### config.mk
export PLATFORM = asap7
export DESIGN_NAME = pq_sort_host
export DESIGN_NICKNAME = d
export VERILOG_FILES = /design/src/rtl/pq_pkg.sv /design/src/rtl/pq_host_obuf.sv /design/src/rtl/pq_sort_host.sv
export SDC_FILE = /design/constraint.sdc
export NUM_CORES = 1
export LEC_CHECK = 0
export CAP_MARGIN = 20
export CORE_UTILIZATION = 60
export CORNER = TC
export DETAILED_ROUTE_END_ITERATION = 10
export DONT_BUFFER_PORTS = 1
export MAX_ROUTING_LAYER = M5
export PLACE_DENSITY = 0.88
export SLEW_MARGIN = 20
export SYNTH_ARGS = -nofsm -noshare
export SYNTH_HDL_FRONTEND = slang
export SYNTH_SLANG_ARGS = --single-unit
### constraint.sdc
# times in ps, capacitances in fF
create_clock -name clk -period 650 [get_ports clk]
set_clock_uncertainty 10 [all_clocks]
set_input_delay 0 -clock clk [delete_from_list [all_inputs] [get_ports clk]]
set_output_delay 0 -clock clk [all_outputs]
set_load 3 [all_outputs]
### src/rtl/pq_pkg.sv
// Shared types and constants for the priority-queue sort host and its queue.
// Also carries the host FSM state type and a saturating counter helper.
package pq_pkg;

    localparam int KEY_W       = 8;
    localparam int VAL_W       = 8;
    localparam int PQ_CAPACITY = 8;

    typedef struct packed {
        logic [KEY_W-1:0] key;
        logic [VAL_W-1:0] val;
    } kv_t;

    // KEYINF marks an empty slot in the queue, so it can never be stored as data.
    localparam logic [KEY_W-1:0] KEYINF = 8'hFF;
    localparam logic [VAL_W-1:0] VAL0   = 8'h00;

    typedef enum logic [0:0] {
        FILL  = 1'b0,
        DRAIN = 1'b1
    } host_state_t;

    function automatic logic is_keyinf(input kv_t kv);
        return (kv.key == KEYINF);
    endfunction

    function automatic logic [15:0] sat_inc16(input logic [15:0] v);
        return (v == 16'hFFFF) ? v : (v + 16'd1);
    endfunction

endpackage

### src/rtl/pq_host_obuf.sv
// Single-entry output register with a valid/ready handshake toward the consumer.
// A new entry may be loaded in the same cycle the current one is taken.
module pq_host_obuf
    import pq_pkg::*;
(
    input  logic clk,
    input  logic rst,
    input  logic load,
    input  kv_t  kv_in,
    input  logic last_in,
    input  logic m_ready,
    output kv_t  m_kv,
    output logic m_last,
    output logic m_valid,
    output logic can_load
);

    logic valid_q, valid_d;
    logic last_q,  last_d;
    kv_t  kv_q,    kv_d;

    // Next-state of the holding register: load wins, otherwise drain on handshake.
    always_comb begin
        valid_d = valid_q;
        last_d  = last_q;
        kv_d    = kv_q;
        if (load) begin
            valid_d = 1'b1;
            last_d  = last_in;
            kv_d    = kv_in;
        end else if (valid_q && m_ready) begin
            valid_d = 1'b0;
            last_d  = 1'b0;
        end else begin
            valid_d = valid_q;
        end
    end

    // Holding register flops.
    always_ff @(posedge clk) begin
        if (rst) begin
            valid_q <= 1'b0;
            last_q  <= 1'b0;
            kv_q    <= kv_t'{key: {KEY_W{1'b0}}, val: VAL0};
        end else begin
            valid_q <= valid_d;
            last_q  <= last_d;
            kv_q    <= kv_d;
        end
    end

    assign m_kv     = kv_q;
    assign m_last   = last_q;
    assign m_valid  = valid_q;
    assign can_load = !valid_q || m_ready;

endmodule

### src/rtl/pq_sort_host.sv
// Batch sorter front-end: fills an external priority queue, then drains it in key order.
// Optional statistics counters are built when PQ_HOST_STATS_EN is defined.
module pq_sort_host
    import pq_pkg::*;
#(
    parameter int MAX_BATCH = PQ_CAPACITY
) (
    input  logic clk,
    input  logic rst,
    input  kv_t  s_kv,
    input  logic s_valid,
    input  logic s_last,
    output logic s_ready,
    output kv_t  m_kv,
    output logic m_valid,
    input  logic m_ready,
    output logic m_last,
    output kv_t  pq_kvi,
    output logic pq_enq,
    output logic pq_deq,
    input  kv_t  pq_kvo,
    input  logic pq_full,
    input  logic pq_empty,
    input  logic pq_busy,
    output logic err_key,
    output logic ovf
`ifdef PQ_HOST_STATS_EN
    ,
    output logic [15:0] stat_batches,
    output logic [15:0] stat_stalls
`endif
);

    localparam int                CNT_W    = $clog2(MAX_BATCH + 1);
    localparam logic [CNT_W-1:0]  MAX_CNT  = CNT_W'(MAX_BATCH);
    localparam logic [CNT_W-1:0]  CNT_ZERO = {CNT_W{1'b0}};
    localparam logic [CNT_W-1:0]  CNT_ONE  = {{(CNT_W-1){1'b0}}, 1'b1};

    host_state_t      state_q, state_d;
    logic [CNT_W-1:0] cnt_q,   cnt_d;
    logic             err_key_q, err_key_d;
    logic             ovf_q,     ovf_d;

    logic s_ready_s;
    logic pq_enq_s;
    logic pq_deq_s;
    logic obuf_load_s;
    logic obuf_last_s;
    logic obuf_can_load_s;
    logic batch_done_s;
    logic xfer_s;

    assign xfer_s = s_valid && s_ready_s;

    // Host sequencing: accept and enqueue in FILL, pop the queue minimum in DRAIN.
    always_comb begin
        state_d      = state_q;
        cnt_d        = cnt_q;
        err_key_d    = err_key_q;
        ovf_d        = ovf_q;
        s_ready_s    = 1'b0;
        pq_enq_s     = 1'b0;
        pq_deq_s     = 1'b0;
        obuf_load_s  = 1'b0;
        obuf_last_s  = 1'b0;
        batch_done_s = 1'b0;
        case (state_q)
            FILL: begin
                s_ready_s = !rst && !pq_busy && !pq_full && (cnt_q < MAX_CNT);
                if (xfer_s) begin
                    if (is_keyinf(s_kv)) begin
                        err_key_d = 1'b1;
                    end else begin
                        pq_enq_s = 1'b1;
                        cnt_d    = cnt_q + CNT_ONE;
                    end
                    if (s_last) begin
                        state_d = DRAIN;
                    end else if (!is_keyinf(s_kv) && ((cnt_q + CNT_ONE) == MAX_CNT)) begin
                        // Batch truncated: the next element starts a new batch.
                        state_d = DRAIN;
                        ovf_d   = 1'b1;
                    end else begin
                        state_d = FILL;
                    end
                end else begin
                    state_d = FILL;
                end
            end
            DRAIN: begin
                if (!rst && !pq_busy && !pq_empty && (cnt_q != CNT_ZERO) && obuf_can_load_s) begin
                    pq_deq_s    = 1'b1;
                    obuf_load_s = 1'b1;
                    obuf_last_s = (cnt_q == CNT_ONE);
                    cnt_d       = cnt_q - CNT_ONE;
                end else begin
                    cnt_d = cnt_q;
                end
                if ((cnt_q == CNT_ZERO) && obuf_can_load_s) begin
                    state_d      = FILL;
                    batch_done_s = 1'b1;
                end else begin
                    state_d = DRAIN;
                end
            end
            default: begin
                state_d = FILL;
            end
        endcase
    end

    // Host state, element count and sticky error flags.
    always_ff @(posedge clk) begin
        if (rst) begin
            state_q   <= FILL;
            cnt_q     <= CNT_ZERO;
            err_key_q <= 1'b0;
            ovf_q     <= 1'b0;
        end else begin
            state_q   <= state_d;
            cnt_q     <= cnt_d;
            err_key_q <= err_key_d;
            ovf_q     <= ovf_d;
        end
    end

    pq_host_obuf u_obuf (
        .clk      (clk),
        .rst      (rst),
        .load     (obuf_load_s),
        .kv_in    (pq_kvo),
        .last_in  (obuf_last_s),
        .m_ready  (m_ready),
        .m_kv     (m_kv),
        .m_last   (m_last),
        .m_valid  (m_valid),
        .can_load (obuf_can_load_s)
    );

    assign s_ready = s_ready_s;
    assign pq_enq  = pq_enq_s;
    assign pq_deq  = pq_deq_s;
    assign pq_kvi  = s_kv;
    assign err_key = err_key_q;
    assign ovf     = ovf_q;

`ifdef PQ_HOST_STATS_EN
    logic [15:0] stat_batches_q, stat_batches_d;
    logic [15:0] stat_stalls_q,  stat_stalls_d;

    // Saturating batch and input-stall counters.
    always_comb begin
        stat_batches_d = stat_batches_q;
        stat_stalls_d  = stat_stalls_q;
        if (batch_done_s) begin
            stat_batches_d = sat_inc16(stat_batches_q);
        end else begin
            stat_batches_d = stat_batches_q;
        end
        if (s_valid && !s_ready_s) begin
            stat_stalls_d = sat_inc16(stat_stalls_q);
        end else begin
            stat_stalls_d = stat_stalls_q;
        end
    end

    // Statistics flops.
    always_ff @(posedge clk) begin
        if (rst) begin
            stat_batches_q <= 16'd0;
            stat_stalls_q  <= 16'd0;
        end else begin
            stat_batches_q <= stat_batches_d;
            stat_stalls_q  <= stat_stalls_d;
        end
    end

    assign stat_batches = stat_batches_q;
    assign stat_stalls  = stat_stalls_q;
`else
    logic unused_stats_s;
    assign unused_stats_s = batch_done_s;
`endif

endmodule
# Word level (Yosys, flattened, before mapping)
# Cells that the tools add are included.
# op_classes
addsub	2
n_lt_le_gt_ge	1
eq_ne	6
muxes	20
bitwise	2
reduce_logical	23
# ops
op	n
$mux 1	15
$mux 4	3
$logic_and 1x1->1	10
$eq 8x8->1 const B	1
$pmux 4 s2	1
$logic_not 1->1	6
$reduce_and 3->1	2
$add 4x1->4 const B	1
$eq 4x1->1 const B	1
$eq 4x4->1 const B	1
$logic_not 4->1	1
$lt 4x4->1 const B	1
$ne 2x2->1 const B	2
$reduce_and 4->1	1
$reduce_bool 4->1	1
$sub 4x1->4 const B	1
$ne 2x1->1 const B	1
$not 1->1	2
$pmux 1 s2	1
$reduce_bool 2->1	1
$logic_or 1x1->1	1
# word_totals
ff_bits	25
input_bits	40
output_inout_bits	39
word_cells	62

# Longest topological paths before layout
# Gate-level depths: netlist of run 1.
# logic_depth
depth_word	8
mapped_depth	8
ltp_nobuf	5

# By module
# A second synthesis of run 1 with hierarchy kept.
# unflattened
hier_cells	157
area_unflattened_um2	18.692
# by_module_without_submodules
module	n_inst	cells_each	area_each_um2
pq_host_obuf	1	81	10.629
pq_sort_host	1	76	8.063

# Worst setup path after synthesis of run 1
# Ideal clock, no wire load.
# synth_timing
path_kind	flip-flop to flip-flop
start	register cnt_q[3]
end	register cnt_q[2]
t_arrival_ps	244.3
setup_slack_ps	375.6
path_stages_with_launch	8
path_buffers	2
cell_sequence	DFFHQNx1 AND4x1 OR5x1 BUFx6f OA21x2 BUFx6f OAI21x1 AND3x2
# synth_between
elab_chain_cells	6
# synth_lines
element	line	text
from (decl)	pq_sort_host.sv:40	logic [CNT_W-1:0] cnt_q, cnt_d;
from (signal assigned)	pq_sort_host.sv:121	cnt_q <= cnt_d;
$lt 4x4->1	pq_sort_host.sv:69	s_ready_s = !rst && !pq_busy && !pq_full && (cnt_q < MAX_CNT);
$logic_and 1x1->1	pq_sort_host.sv:69	
$mux 1	pq_sort_host.sv:67	case (state_q)
$logic_and 1x1->1	pq_sort_host.sv:53	assign xfer_s = s_valid && s_ready_s;
$ne 2x2->1 (no line)	-	
$reduce_and 3->1 (no line) *	-	
# Mark *: on every way between the ends. The rest lies on a longest branch, timed or not.
# A chain may end at the register's enable or synchronous reset.

# Worst setup path in the final report of run 1
# layout_timing
start	register cnt_q[1]
end	register u_obuf.last_q (netlist: u_obuf.m_last)
# layout_between
elab_chain_cells	6
# layout_lines
element	line	text
$reduce_bool 4->1 *	pq_sort_host.sv:91	if (!rst && !pq_busy && !pq_empty && (cnt_q != CNT_ZERO) && obuf_can_load_s) begin
$logic_and 1x1->1 * (2 in series)	pq_sort_host.sv:91	
$mux 1 * (2 in series)	-	
named net pq_deq	pq_sort_host.sv:20	output logic pq_deq,
$mux 1 / $reduce_bool 2->1 (equally long branches)	-	
to (signal assigned)	pq_host_obuf.sv:47	last_q <= last_d;
to (decl)	pq_host_obuf.sv:19	logic last_q, last_d;
# The timed path passes the listed nets; every way through them passes the cells marked *.

==> impl_summary.log, run 1 <==
INFO  metric fin_util = around 77%
INFO  metric synth_simple_gate_area_share = a little over a fifth
INFO  metric numPlacedInstances = approximately 170
INFO  metric fillers = 116
INFO  metric hold_depth = 4
INFO  metric maxCapViolCount = 0
INFO  metric nNetsFinal = 240
INFO  metric power = 78.89 µW
INFO  metric tightestPinTransition = roughly 130 ps
INFO  metric routed_via_density = just over 6
INFO  metric run_status = finished, final reports clean
INFO  metric path_cells = AND4x1, OR5x1, INVx2, AND5x1, OA21x2
INFO  metric hold-worst-slack = about 6 ps
INFO  metric topRoutingLayerUsed = M5
INFO  metric numClockSinks = 25
INFO  metric n_antenna_cell = 0
INFO  metric synth_cell_types = 26
INFO  metric wirelength_m2 = between 100 and 150 µm
INFO  metric hp-class = in2reg
INFO  metric hold_viol_final = 0
INFO  metric finalWirelength = roughly 410 µm
INFO  metric ys_seq_area_share = 40.10%
INFO  metric die-height = roughly 7.5 µm
INFO  metric core-area = between 20 and 30 µm²
INFO  metric adder_cell_share_of_the_synthesized_area = 0%
INFO  metric worstPathArrival = between 300 and 400 ps
INFO  metric commonest_cells_after_routing_fill_and_taps_aside = BUFx2_ASAP7_75t_R, INVx1_ASAP7_75t_R, DFFHQNx1_ASAP7_75t_R, OR2x2_ASAP7_75t_R, OA211x2_ASAP7_75t_R
INFO  metric critical-path-max-stage-delay = 92 ps
INFO  metric final-seq-area = between 7 and 8 µm²
INFO  metric layout.cells.most_common = BUFx2_ASAP7_75t_R
INFO  metric dr.pass1.iters = 4
INFO  metric postLayoutSetupSlackWorst = roughly 280 ps
INFO  metric detailed_place_hpwl = approximately 260 µm
INFO  metric gr-total-overflow = 0
INFO  metric first_global_vias = ~1600
INFO  metric postSynthAreaPerCell = between 0.1 and 0.15 µm²
INFO  metric timing.setup.tns = 0 ps
INFO  metric numCtsBuffers = 3
INFO  metric wire_length_of_the_first_global_routing_pass = ~700 µm
INFO  metric cts.root.buffer_cell = BUFx2_ASAP7_75t_R
INFO  metric htree_num_levels = 1
INFO  metric total_via_count_after_detailed_routing = about 1500
INFO  metric layout-area-overhead-vs-synth = 24.86%
INFO  metric preCtsSetupSlack = about 280 ps
INFO  metric crit_path_max_fanout = 19
INFO  metric multiInputGateArea = 7.655 µm²
INFO  metric placedInstanceArea = 17.39 µm²
INFO  metric postLayoutCellArea = 22.70 µm²
INFO  metric drive_gt1_share = 59.30%
INFO  metric rr_worst_depth = 5
INFO  metric time_the_worst_path_needs_with_i_o_delays_and_setup = approximately 370 ps
INFO  metric report.final.setup_viol = 0
INFO  metric vdd.ir_drop.worst = slightly below 3000 µV
INFO  metric end_kind = flop
INFO  metric chipWidth = 7.504 µm
INFO  metric relSlewSlack = ~59%
INFO  metric number_of_storage_elements_in_the_synthesis_netlist = 25
INFO  metric drv_slew = 0
INFO  metric port_buffers = 0
INFO  metric clock_tree.buffer_depth = 2
INFO  metric pwr_density_cell = 3475 mW/mm²
INFO  metric crit_path_top_delay_cell = OR5x1_ASAP7_75t_R
INFO  metric critical_hold_path_startpoint = pq_kvo[8]
INFO  metric start_util = approximately three fifths
INFO  metric m3RoutedLength = between 150 and 200 µm
INFO  metric min_delay_worst_endpoint = u_obuf.m_kv[8]$_SDFFE_PP0P_
INFO  metric worstReg2RegEnd = u_obuf.m_last$_SDFFE_PP0P_
INFO  metric i_o_pin_count = 79
INFO  metric max_freq = between 2000 and 3000 MHz
INFO  metric initial_drc_count = about 80
INFO  metric dieArea = 56.31 µm²
INFO  metric synth.cell_area = roughly 18 µm²
INFO  metric start_to_end_type_of_the_worst_setup_path = reg2reg
INFO  metric antenna_violating_nets_post_route = 0
INFO  metric dr_drc_count = 0
INFO  metric tritoncts_clock_tree = built
INFO  metric syn-num-nets = 191
INFO  metric synth-compound-area-share = roughly 18%
INFO  metric synth_comb_area_leader = simple AND/OR/NAND/NOR gates
INFO  metric unrepaired_setup_endpoints_after_global_routing = false
INFO  metric synth_warn = 1
INFO  metric xor_xnor_share_of_the_synthesized_area = 1.844%
INFO  metric routed_wire_length_per_instance = around 1.7 µm
INFO  metric grt_util_all_layers = a little under an eighth
INFO  metric leakagePower = between 20 and 25 nW
INFO  metric grt_max_degree = 24
INFO  metric post_cts.resized_instances = 0
INFO  metric worst_setup_hold_path_clk_slew = approximately 42 ps
INFO  metric crit_required = ~680 ps
INFO  metric finalCritPeriodShare = between 50% and 60%
INFO  metric postCtsSetupRepairBufs = 0
INFO  metric last_weighted_congestion_value_of_the_routability_driven_placer = 0.5039
INFO  metric m4_wirelength = about 48 µm
INFO  metric number_of_placement_rows = 20
INFO  metric ff_to_ff_setup_slack = 280 ps
INFO  metric synth_cells = between 150 and 200
INFO  metric clkLatencyLatePin = roughly 50 ps
INFO  metric r2r_start = cnt_q[1]$_SDFFE_PP0P_
INFO  metric final_standard_cell_count_with_taps_included_and_fillers_excluded = roughly 240
INFO  metric setup.worst_path.start_class = flop
[cell usage after synthesis]
master                number  area share [%]
OA21x2_ASAP7_75t_R         6             3.4
NOR2x1_ASAP7_75t_R         2            0.96
AND5x1_ASAP7_75t_R         2             1.3
OAI21x1_ASAP7_75t_R        3             1.9
INVx2_ASAP7_75t_R          1            0.32
NOR3x1_ASAP7_75t_R         1            0.88
AND2x2_ASAP7_75t_R         1            0.48
BUFx4f_ASAP7_75t_R         1            0.64
AND4x1_ASAP7_75t_R         2             1.1
OR5x1_ASAP7_75t_R          2             1.3
AO21x1_ASAP7_75t_R         2            0.96
DFFHQNx1_ASAP7_75t_R      25              40
BUFx3_ASAP7_75t_R          1            0.48
BUFx2_ASAP7_75t_R         18             7.2
XNOR2x1_ASAP7_75t_R        1            0.96
AND3x1_ASAP7_75t_R         2            0.96
NAND2x1_ASAP7_75t_R        2            0.96
BUFx6f_ASAP7_75t_R         3             2.4
AOI21x1_ASAP7_75t_R        2             1.3
OR3x1_ASAP7_75t_R          5             2.4
INVx1_ASAP7_75t_R         28             6.7
AND3x2_ASAP7_75t_R         3             1.7
OR2x2_ASAP7_75t_R         18             8.7
OR4x1_ASAP7_75t_R          2             1.1
OA211x2_ASAP7_75t_R       17              11
XNOR2x2_ASAP7_75t_R        1            0.88
[cell families (layout without fill, tap and decap cells)]
logic type / Yosys count / after routing
flops: 25 / 25
simple gates: 42 / 42
buf+inv: 52 / 100
xor+xnor: 2 / 2
compound gates: 30 / 30
[where the power goes]
group / total, mW / internal [mW] / switching, mW
registers: 0.0454 / 0.0452 / 0.000219
logic: 0.00870 / 0.00424 / 0.00444
clock network: 0.0247 / 0.0112 / 0.0135
[worst max-delay path by stage]
stage | slack (ps) | end | start | depth (start not counted)
after detailed placement | 285 | u_obuf.m_last$_SDFFE_PP0P_ | cnt_q[1]$_SDFFE_PP0P_ | 5
after floorplan | 376 | cnt_q[2]$_SDFFE_PP0P_ | cnt_q[3]$_SDFFE_PP0P_ | 7
after global placement | 293 | u_obuf.m_last$_SDFFE_PP0P_ | cnt_q[1]$_SDFFE_PP0P_ | 5
final | 280 | u_obuf.m_last$_SDFFE_PP0P_ | cnt_q[1]$_SDFFE_PP0P_ | 5
after CTS | 283 | u_obuf.m_last$_SDFFE_PP0P_ | cnt_q[1]$_SDFFE_PP0P_ | 5
after global routing | 266 | u_obuf.m_last$_SDFFE_PP0P_ | cnt_q[1]$_SDFFE_PP0P_ | 5
[what timing repair did]
action / in CTS / in global routing
hold buffers: 67 / 0
endpoints found under the setup margin: 0 / 0
hold endpoints to repair: 41 / 0
[critical path: cells and delay by family (launching register included)]
| family | cells | cell delay, ps |
|---|---|---|
| AOI/OAI and AO/OA | 1 | 24 |
| buffers and inverters | 1 | 65 |
| DFF | 1 | 85 |
| and+or+nand+nor | 3 | 173 |
[state kept, by name, summed over array words and instances (netlist names)]
| register | flops |
|---|---|
| ovf | 1 |
| cnt_q | 4 |
| u_obuf.m_valid | 1 |
| u_obuf.m_last | 1 |
| err_key | 1 |
| u_obuf.m_kv | 16 |
| state_q | 1 |
[per-layer routing]
| metal | vias to the layer above | GRT usage [%] |
|---|---|---|
| M6 | 0 | - |
| M7 | - | - |
| M5 | 0 | 4.593 |
| M4 | 49 | 4.351 |
| M2 | 719 | 16.51 |
| M3 | 132 | 19.25 |
| M1 | 572 | - |
[final cells by class]
type	count	share of cell area, %
Sequential cell	25	32.11
Tap cell	40	5.138
Timing Repair Buffer	67	21.52
Multi-Input combinational cell	74	33.72
Clock buffer	4	1.863
Inverter	29	5.652
Note: power is estimated with default switching activity, not from simulation.
==> run 2, diff against run 1 <==
- CORE_UTILIZATION: 60 -> 55
- PLACE_DENSITY: 0.88 -> 0.86
- clock period: 650 -> 310 ps (I/O delays scaled with it)
==> impl_summary.log, run 2 (synthesis gave the netlist of run 1 again) <==
INFO  metric run_status = finished, final reports clean (unchanged)
INFO  metric globalRoutem2Util = 16.23% (was 16.51%)
INFO  metric initial_drc_count = 11 (was 79)
INFO  metric first_global_vias = 1548 (was 1558)
INFO  metric internal_power = 145.9 µW (was 60.69 µW)
INFO  metric tritoncts_clock_tree = built (unchanged)
INFO  metric end_kind = flop (unchanged)
INFO  metric wirelength_m2 = 132 µm (was 121 µm)
INFO  metric worstPathArrival = 341 ps (was 398 ps)
INFO  metric crit_path_top_delay_cell = OR5x1_ASAP7_75t_R (unchanged)
INFO  metric power_switching_share = 21.81% (was 23.04%)
INFO  metric n_antenna_cell = 0 (unchanged)
INFO  metric commonest_cells_after_routing_fill_and_taps_aside = BUFx2_ASAP7_75t_R, INVx1_ASAP7_75t_R, DFFHQNx1_ASAP7_75t_R, OR2x2_ASAP7_75t_R, OA211x2_ASAP7_75t_R (unchanged)
INFO  metric total_via_count_after_detailed_routing = 1506 (was 1472)
INFO  metric finalCritPeriodShare = 96.07% (was 56.87%)
INFO  metric final_standard_cell_count_with_taps_included_and_fillers_excluded = 245 (was 239)
INFO  metric numPlacedInstances = 174 (was 168)
INFO  metric hp-class = in2reg (unchanged)
INFO  metric relSlewSlack = 58.87% (was 59.47%)
INFO  metric power.net_switching = 40.70 µW (was 18.17 µW)
INFO  metric time_the_worst_path_needs_with_i_o_delays_and_setup = 297.8 ps (was 369.7 ps)
INFO  metric grt_max_degree = 24 (unchanged)
INFO  metric m4_wirelength = 61 µm (was 48 µm)
INFO  metric gr-total-overflow = 0 (unchanged)
INFO  metric detailed_place_hpwl = 251.4 µm (was 260.4 µm)
INFO  metric pwr_density_cell = 7953 mW/mm² (was 3475 mW/mm²)
INFO  metric setup.worst_path.start_class = flop (unchanged)
INFO  metric finalWirelength = 446 µm (was 409 µm)
INFO  metric fin_util = 76.62% (was 77.08%)
INFO  metric grt_util_all_layers = 11.88% (was 11.92%)
INFO  metric largest_reg_flops = 16 (unchanged)
INFO  metric report.final.setup_viol = 0 (unchanged)
INFO  metric i_o_pin_count = 79 (unchanged)
INFO  metric port_buffers = 0 (unchanged)
INFO  metric vdd.ir_drop.worst = 6132 µV (was 2897 µV)
INFO  metric chipWidth = 7.749 µm (was 7.504 µm)
INFO  metric die-height = 7.749 µm (was 7.504 µm)
INFO  metric last_weighted_congestion_value_of_the_routability_driven_placer = 0.5105 (was 0.5039)
INFO  metric numCtsBuffers = 3 (unchanged)
INFO  metric hold_viol_final = 0 (unchanged)
INFO  metric drv_slew = 0 (unchanged)
INFO  metric start_to_end_type_of_the_worst_setup_path = reg2reg (unchanged)
INFO  metric globalRoute.busiestLayer = M3 (unchanged)
INFO  metric grt.m3_usage = 19.01% (was 19.25%)
INFO  metric dieArea = 60.05 µm² (was 56.31 µm²)
INFO  metric postCtsSetupRepairBufs = 0 (unchanged)
INFO  metric start_util = 59.38% (was 61.73%)
INFO  metric maxCapViolCount = 0 (unchanged)
INFO  metric htree_num_levels = 1 (unchanged)
INFO  metric grtUsagem4 = 3.994% (was 4.351%)
INFO  metric tightestPinTransition = 131.6 ps (was 129.7 ps)
INFO  metric timing.setup.tns = 0 ps (unchanged)
INFO  metric critPathTopFamily = simple AND/OR/NAND/NOR gates (unchanged)
INFO  metric drive_gt1_share = 60.49% (was 59.30%)
INFO  metric m3RoutedLength = 204 µm (was 198 µm)
INFO  metric clkLatencyLatePin = 51 ps (was 50 ps)
INFO  metric routed_via_density = 6.147 (was 6.159)
INFO  metric power = 186.6 µW (was 78.89 µW)
INFO  metric path_cells = NOR2x1, OR5x1, BUFx3, OR2x2, BUFx2, OA211x2 (was AND4x1, OR5x1, INVx2, AND5x1, OA21x2)
INFO  metric number_of_placement_rows = 20 (unchanged)
INFO  metric routed_wire_length_per_instance = 1.820 µm (was 1.711 µm)
INFO  metric cts.root.buffer_cell = BUFx2_ASAP7_75t_R (unchanged)
INFO  metric layout.cells.most_common = BUFx2_ASAP7_75t_R (unchanged)
INFO  metric seq_power_share = 50.9% (was 57.6%)
INFO  metric numClockSinks = 25 (unchanged)
INFO  metric wire_length_of_the_first_global_routing_pass = 694 µm (was 680 µm)
INFO  metric timing.critical_path.buf_inv = 2 (was 1)
INFO  metric layout-area-overhead-vs-synth = 29.03% (was 24.86%)
INFO  metric crit_required = 353 ps (was 678 ps)
INFO  metric critical-path-max-stage-delay = 77 ps (was 92 ps)
INFO  metric worst_setup_hold_path_clk_slew = 46 ps (was 42 ps)
INFO  metric antenna_violating_nets_post_route = 0 (unchanged)
INFO  metric clock_tree.buffer_depth = 2 (unchanged)
INFO  metric dr.pass1.iters = 4 (unchanged)
INFO  metric core-area = 30.62 µm² (was 29.45 µm²)
INFO  metric power.share.clock = 39.0% (was 31.4%)
INFO  metric nNetsFinal = 246 (was 240)
INFO  metric max_freq = 3358 MHz (was 2705 MHz)
INFO  metric dr_drc_count = 0 (unchanged)
INFO  metric crit_path_max_fanout = 10 (was 19)
INFO  metric leakagePower = 25.23 nW (was 23.60 nW)
INFO  metric unrepaired_setup_endpoints_after_global_routing = false (unchanged)
INFO  metric power_frac_comb = 10.1% (was 11.0%)
run 2: changes by cell type in the layout (fill, tap and decap cells not counted):
cell	before	now
BUFx3_ASAP7_75t_R	0	6
BUFx10_ASAP7_75t_R	1	0
BUFx24_ASAP7_75t_R	0	1
run 2: path summary, 6_finish.rpt:
kind | from | endpoint | slack (ps) | depth (start not counted)
max | u_obuf.m_valid$_SDFFE_PP0P_ | u_obuf.m_kv[0]$_SDFFE_PP0P_ | 12 | 6
min | pq_kvo[15] | u_obuf.m_kv[15]$_SDFFE_PP0P_ | 3 | 4
max reg2reg | u_obuf.m_valid$_SDFFE_PP0P_ | u_obuf.m_kv[0]$_SDFFE_PP0P_ | 12 | 6
min reg2reg | ovf$_SDFFE_PP0P_ | ovf$_SDFFE_PP0P_ | 61 | 2
run 2: power by group through the flow:
stage,Clock [mW],Sequential (mW),Combinational [mW]
floorplan,0,0.0997,0.0117
global placement,0,0.0995,0.00532
detailed placement,0,0.0995,0.00548
CTS,0.0720,0.0950,0.0186
global route,0.0745,0.0950,0.0196
finish,0.0727,0.0950,0.0189
run 2: metrics by stage:
stage | instance area (µm²) | hold slack [ps] | setup slack, ps
after CTS | 23.46 | 2.973 | 13.77
after global placement | 17.92 | -14.89 | 39.18
final | 23.46 | 3.361 | 12.17
after floorplan | 18.18 | -15.29 | 35.56
after global routing | 23.46 | 1.553 | 4.434
after detailed placement | 17.92 | -14.50 | 32.16
run 2: tightest hold or removal path, cell delays in order:
cell and delay [ps]:
BUFx2_ASAP7_75t_R 15, OR2x2_ASAP7_75t_R 21, BUFx2_ASAP7_75t_R 17, OA211x2_ASAP7_75t_R 32
run 2: final cells by class:
cell class,count,area (µm²)
Clock buffer,4,0.6561
Fill cell,130,7.159
Inverter,29,1.283
Multi-Input combinational cell,74,7.655
Sequential cell,25,7.290
Tap cell,40,1.166
Timing Repair Buffer,73,5.409
run 2: per-layer routing:
layer / share of wire [%] / vias up
M1: - / 584
M2: 30 / 750
M3: 46 / 127
M4: 14 / 45
M5: 11 / 0
M6: 0 / 0
M7: 0 / -
run 2: timing repair:
| item | 4_1_cts | 5_1_grt |
|---|---|---|
| gates resized for setup | 0 | 0 |
| hold buffers | 67 | 0 |
| endpoints found under the hold margin | 41 | 0 |
==> run 3, diff against run 2 <==
- RECOVER_POWER: not set -> 100
==> impl_summary.log, run 3 (synthesis gave the netlist of run 1 again) <==
INFO  metric run_status = finished, final reports clean (unchanged)
INFO  metric tritoncts_clock_tree = built (unchanged)
INFO  metric die-height = 7.749 µm (unchanged)
INFO  metric final_standard_cell_count_with_taps_included_and_fillers_excluded = 245 (unchanged)
INFO  metric start_util = 59.38% (unchanged)
INFO  metric grtUsagem4 = 3.994% (unchanged)
INFO  metric globalRoutem2Util = 16.23% (unchanged)
INFO  metric drive_gt1_share = 60.49% (unchanged)
INFO  metric first_global_vias = 1548 (unchanged)
INFO  metric initial_drc_count = 20 (was 11)
INFO  metric chipWidth = 7.749 µm (unchanged)
INFO  metric clock_tree.buffer_depth = 2 (unchanged)
INFO  metric critical_path_depth = 6 (unchanged)
INFO  metric maxCapViolCount = 0 (unchanged)
INFO  metric hold_viol_final = 0 (unchanged)
INFO  metric number_of_placement_rows = 20 (unchanged)
INFO  metric routed_wire_length_per_instance = 1.824 µm (was 1.820 µm)
INFO  metric leakagePower = 25.16 nW (was 25.23 nW)
INFO  metric r2r_start = u_obuf.m_valid$_SDFFE_PP0P_ (unchanged)
INFO  metric pwr_density_cell = 7946 mW/mm² (was 7953 mW/mm²)
INFO  metric finalCritPeriodShare = 96.48% (was 96.07%)
INFO  metric postCtsSetupRepairBufs = 0 (unchanged)
INFO  metric routed_via_density = 6.216 (was 6.147)
INFO  metric final-seq-area = 7.290 µm² (unchanged)
INFO  metric crit_path_top_delay_cell = OR5x1_ASAP7_75t_R (unchanged)
INFO  metric core-area = 30.62 µm² (unchanged)
INFO  metric commonest_cells_after_routing_fill_and_taps_aside = BUFx2_ASAP7_75t_R, INVx1_ASAP7_75t_R, DFFHQNx1_ASAP7_75t_R, OR2x2_ASAP7_75t_R, OA211x2_ASAP7_75t_R (unchanged)
INFO  metric critPathTopFamily = simple AND/OR/NAND/NOR gates (unchanged)
INFO  metric hold-worst-slack = 4.318 ps (was 3.361 ps)
INFO  metric numCtsBuffers = 3 (unchanged)
INFO  metric i_o_pin_count = 79 (unchanged)
INFO  metric globalRoute.busiestLayer = M3 (unchanged)
INFO  metric ff_to_ff_setup_slack = 11 ps (was 12 ps)
INFO  metric dieArea = 60.05 µm² (unchanged)
INFO  metric finalWirelength = 447 µm (was 446 µm)
INFO  metric n_antenna_cell = 0 (unchanged)
INFO  metric grt.m3_usage = 19.01% (unchanged)
INFO  metric cts.root.buffer_cell = BUFx2_ASAP7_75t_R (unchanged)
INFO  metric fin_util = 76.57% (was 76.62%)
INFO  metric detailed_place_hpwl = 251.4 µm (unchanged)
INFO  metric rr_worst_depth = 6 (unchanged)
INFO  metric htree_num_levels = 1 (unchanged)
INFO  metric crit_path_end = u_obuf.m_kv[0]$_SDFFE_PP0P_ (unchanged)
INFO  metric start_to_end_type_of_the_worst_setup_path = reg2reg (unchanged)
INFO  metric worstPathArrival = 341 ps (about the same)
INFO  metric placedInstanceArea = 17.92 µm² (unchanged)
INFO  metric crit_required = 352 ps (was 353 ps)
INFO  metric report.final.setup_viol = 0 (unchanged)
INFO  metric preCtsSetupSlack = 32.16 ps (unchanged)
INFO  metric port_buffers = 0 (unchanged)
INFO  metric dr_drc_count = 0 (unchanged)
INFO  metric numPlacedInstances = 174 (unchanged)
INFO  metric unrepaired_setup_endpoints_after_global_routing = false (unchanged)
INFO  metric clkLatencyLatePin = 50 ps (was 51 ps)
INFO  metric last_weighted_congestion_value_of_the_routability_driven_placer = 0.5105 (unchanged)
INFO  metric antenna_violating_nets_post_route = 0 (unchanged)
INFO  metric critical-path-max-stage-delay = 77 ps (about the same)
INFO  metric numClockSinks = 25 (unchanged)
INFO  metric postLayoutCellArea = 23.44 µm² (was 23.46 µm²)
INFO  metric gr-total-overflow = 0 (unchanged)
INFO  metric end_kind = flop (unchanged)
INFO  metric worstReg2RegEnd = u_obuf.m_kv[0]$_SDFFE_PP0P_ (unchanged)
INFO  metric timing.setup.tns = 0 ps (unchanged)
INFO  metric fillers = 131 (was 130)
INFO  metric crit_path_max_fanout = 10 (unchanged)
INFO  metric drv_slew = 0 (unchanged)
INFO  metric max_freq = 3344 MHz (was 3358 MHz)
INFO  metric setup.worst_path.start_class = flop (unchanged)
INFO  metric worst_setup_hold_path_clk_slew = 45 ps (was 46 ps)
INFO  metric timing.critical_path.buf_inv = 2 (unchanged)
INFO  metric multiInputGateArea = 7.655 µm² (unchanged)
INFO  metric critPathLaunch = u_obuf.m_valid$_SDFFE_PP0P_ (unchanged)
INFO  metric hp-class = in2reg (unchanged)
INFO  metric path_cells = NOR2x1, OR5x1, BUFx3, OR2x2, BUFx2, OA211x2 (unchanged)
INFO  metric nNetsFinal = 246 (unchanged)
INFO  metric dr.pass1.iters = 2 (was 4)
INFO  metric grt_max_degree = 24 (unchanged)
INFO  metric time_the_worst_path_needs_with_i_o_delays_and_setup = 299.1 ps (was 297.8 ps)
INFO  metric wire_length_of_the_first_global_routing_pass = 694 µm (unchanged)
INFO  metric vdd.ir_drop.worst = 6109 µV (was 6132 µV)
INFO  metric power = 186.3 µW (was 186.6 µW)
INFO  metric relSlewSlack = 58.95% (was 58.87%)
INFO  metric total_via_count_after_detailed_routing = 1523 (was 1506)
INFO  metric layout.cells.most_common = BUFx2_ASAP7_75t_R (unchanged)
INFO  metric grt_util_all_layers = 11.88% (unchanged)
INFO  metric tightestPinTransition = 131.3 ps (was 131.6 ps)
INFO  metric largest_reg_flops = 16 (unchanged)
INFO  metric layout-area-overhead-vs-synth = 28.95% (was 29.03%)
INFO  metric postLayoutSetupSlackWorst = 10.91 ps (was 12.17 ps)
[run 3: how the worst min path moves through the flow]
| stage | cells past startpoint | endpoint | startpoint | slack (ps) |
|---|---|---|---|---|
| floorplan | 1 | ovf$_SDFFE_PP0P_ | rst | -15 |
| global placement | 1 | state_q$_SDFF_PP0_ | rst | -15 |
| detailed placement | 1 | state_q$_SDFF_PP0_ | rst | -14 |
| CTS | 6 | ovf$_SDFFE_PP0P_ | s_last | 3 |
| global route | 4 | u_obuf.m_kv[15]$_SDFFE_PP0P_ | pq_kvo[15] | 2 |
| finish | 4 | u_obuf.m_kv[15]$_SDFFE_PP0P_ | pq_kvo[15] | 4 |
[run 3: cell type report]
class | instances | share of cell area [%]
Tap cell | 40 | 4.975
Multi-Input combinational cell | 74 | 32.65
Inverter | 29 | 5.473
Sequential cell | 25 | 31.09
Timing Repair Buffer | 73 | 23.01
Clock buffer | 4 | 2.799
[run 3: metal layers]
layer / wire, µm / vias up
M4: 62 / 39
M3: 208 / 133
M7: 0 / -
M2: 129 / 767
M6: 0 / 0
M5: 46 / 0
M1: - / 584
[run 3: power breakdown]
| group | internal [mW] | total, mW | switching (mW) |
|---|---|---|---|
| combinational | 0.00910 | 0.0189 | 0.00981 |
| sequential | 0.0948 | 0.0950 | 0.000200 |
| clock | 0.0420 | 0.0724 | 0.0304 |
| total | 0.146 | 0.186 | 0.0404 |
[run 3: what timing repair did]
| item | CTS | global route |
|---|---|---|
| endpoints found under the hold margin | 41 | 0 |
| hold buffers | 67 | 0 |
| gates resized for setup | 0 | 0 |
[run 3: worst min-delay path, delay by kind of cell]
kind,cells,cell delay (ps)
buf+inv,2,32
simple gates,1,21
compound gates,1,32
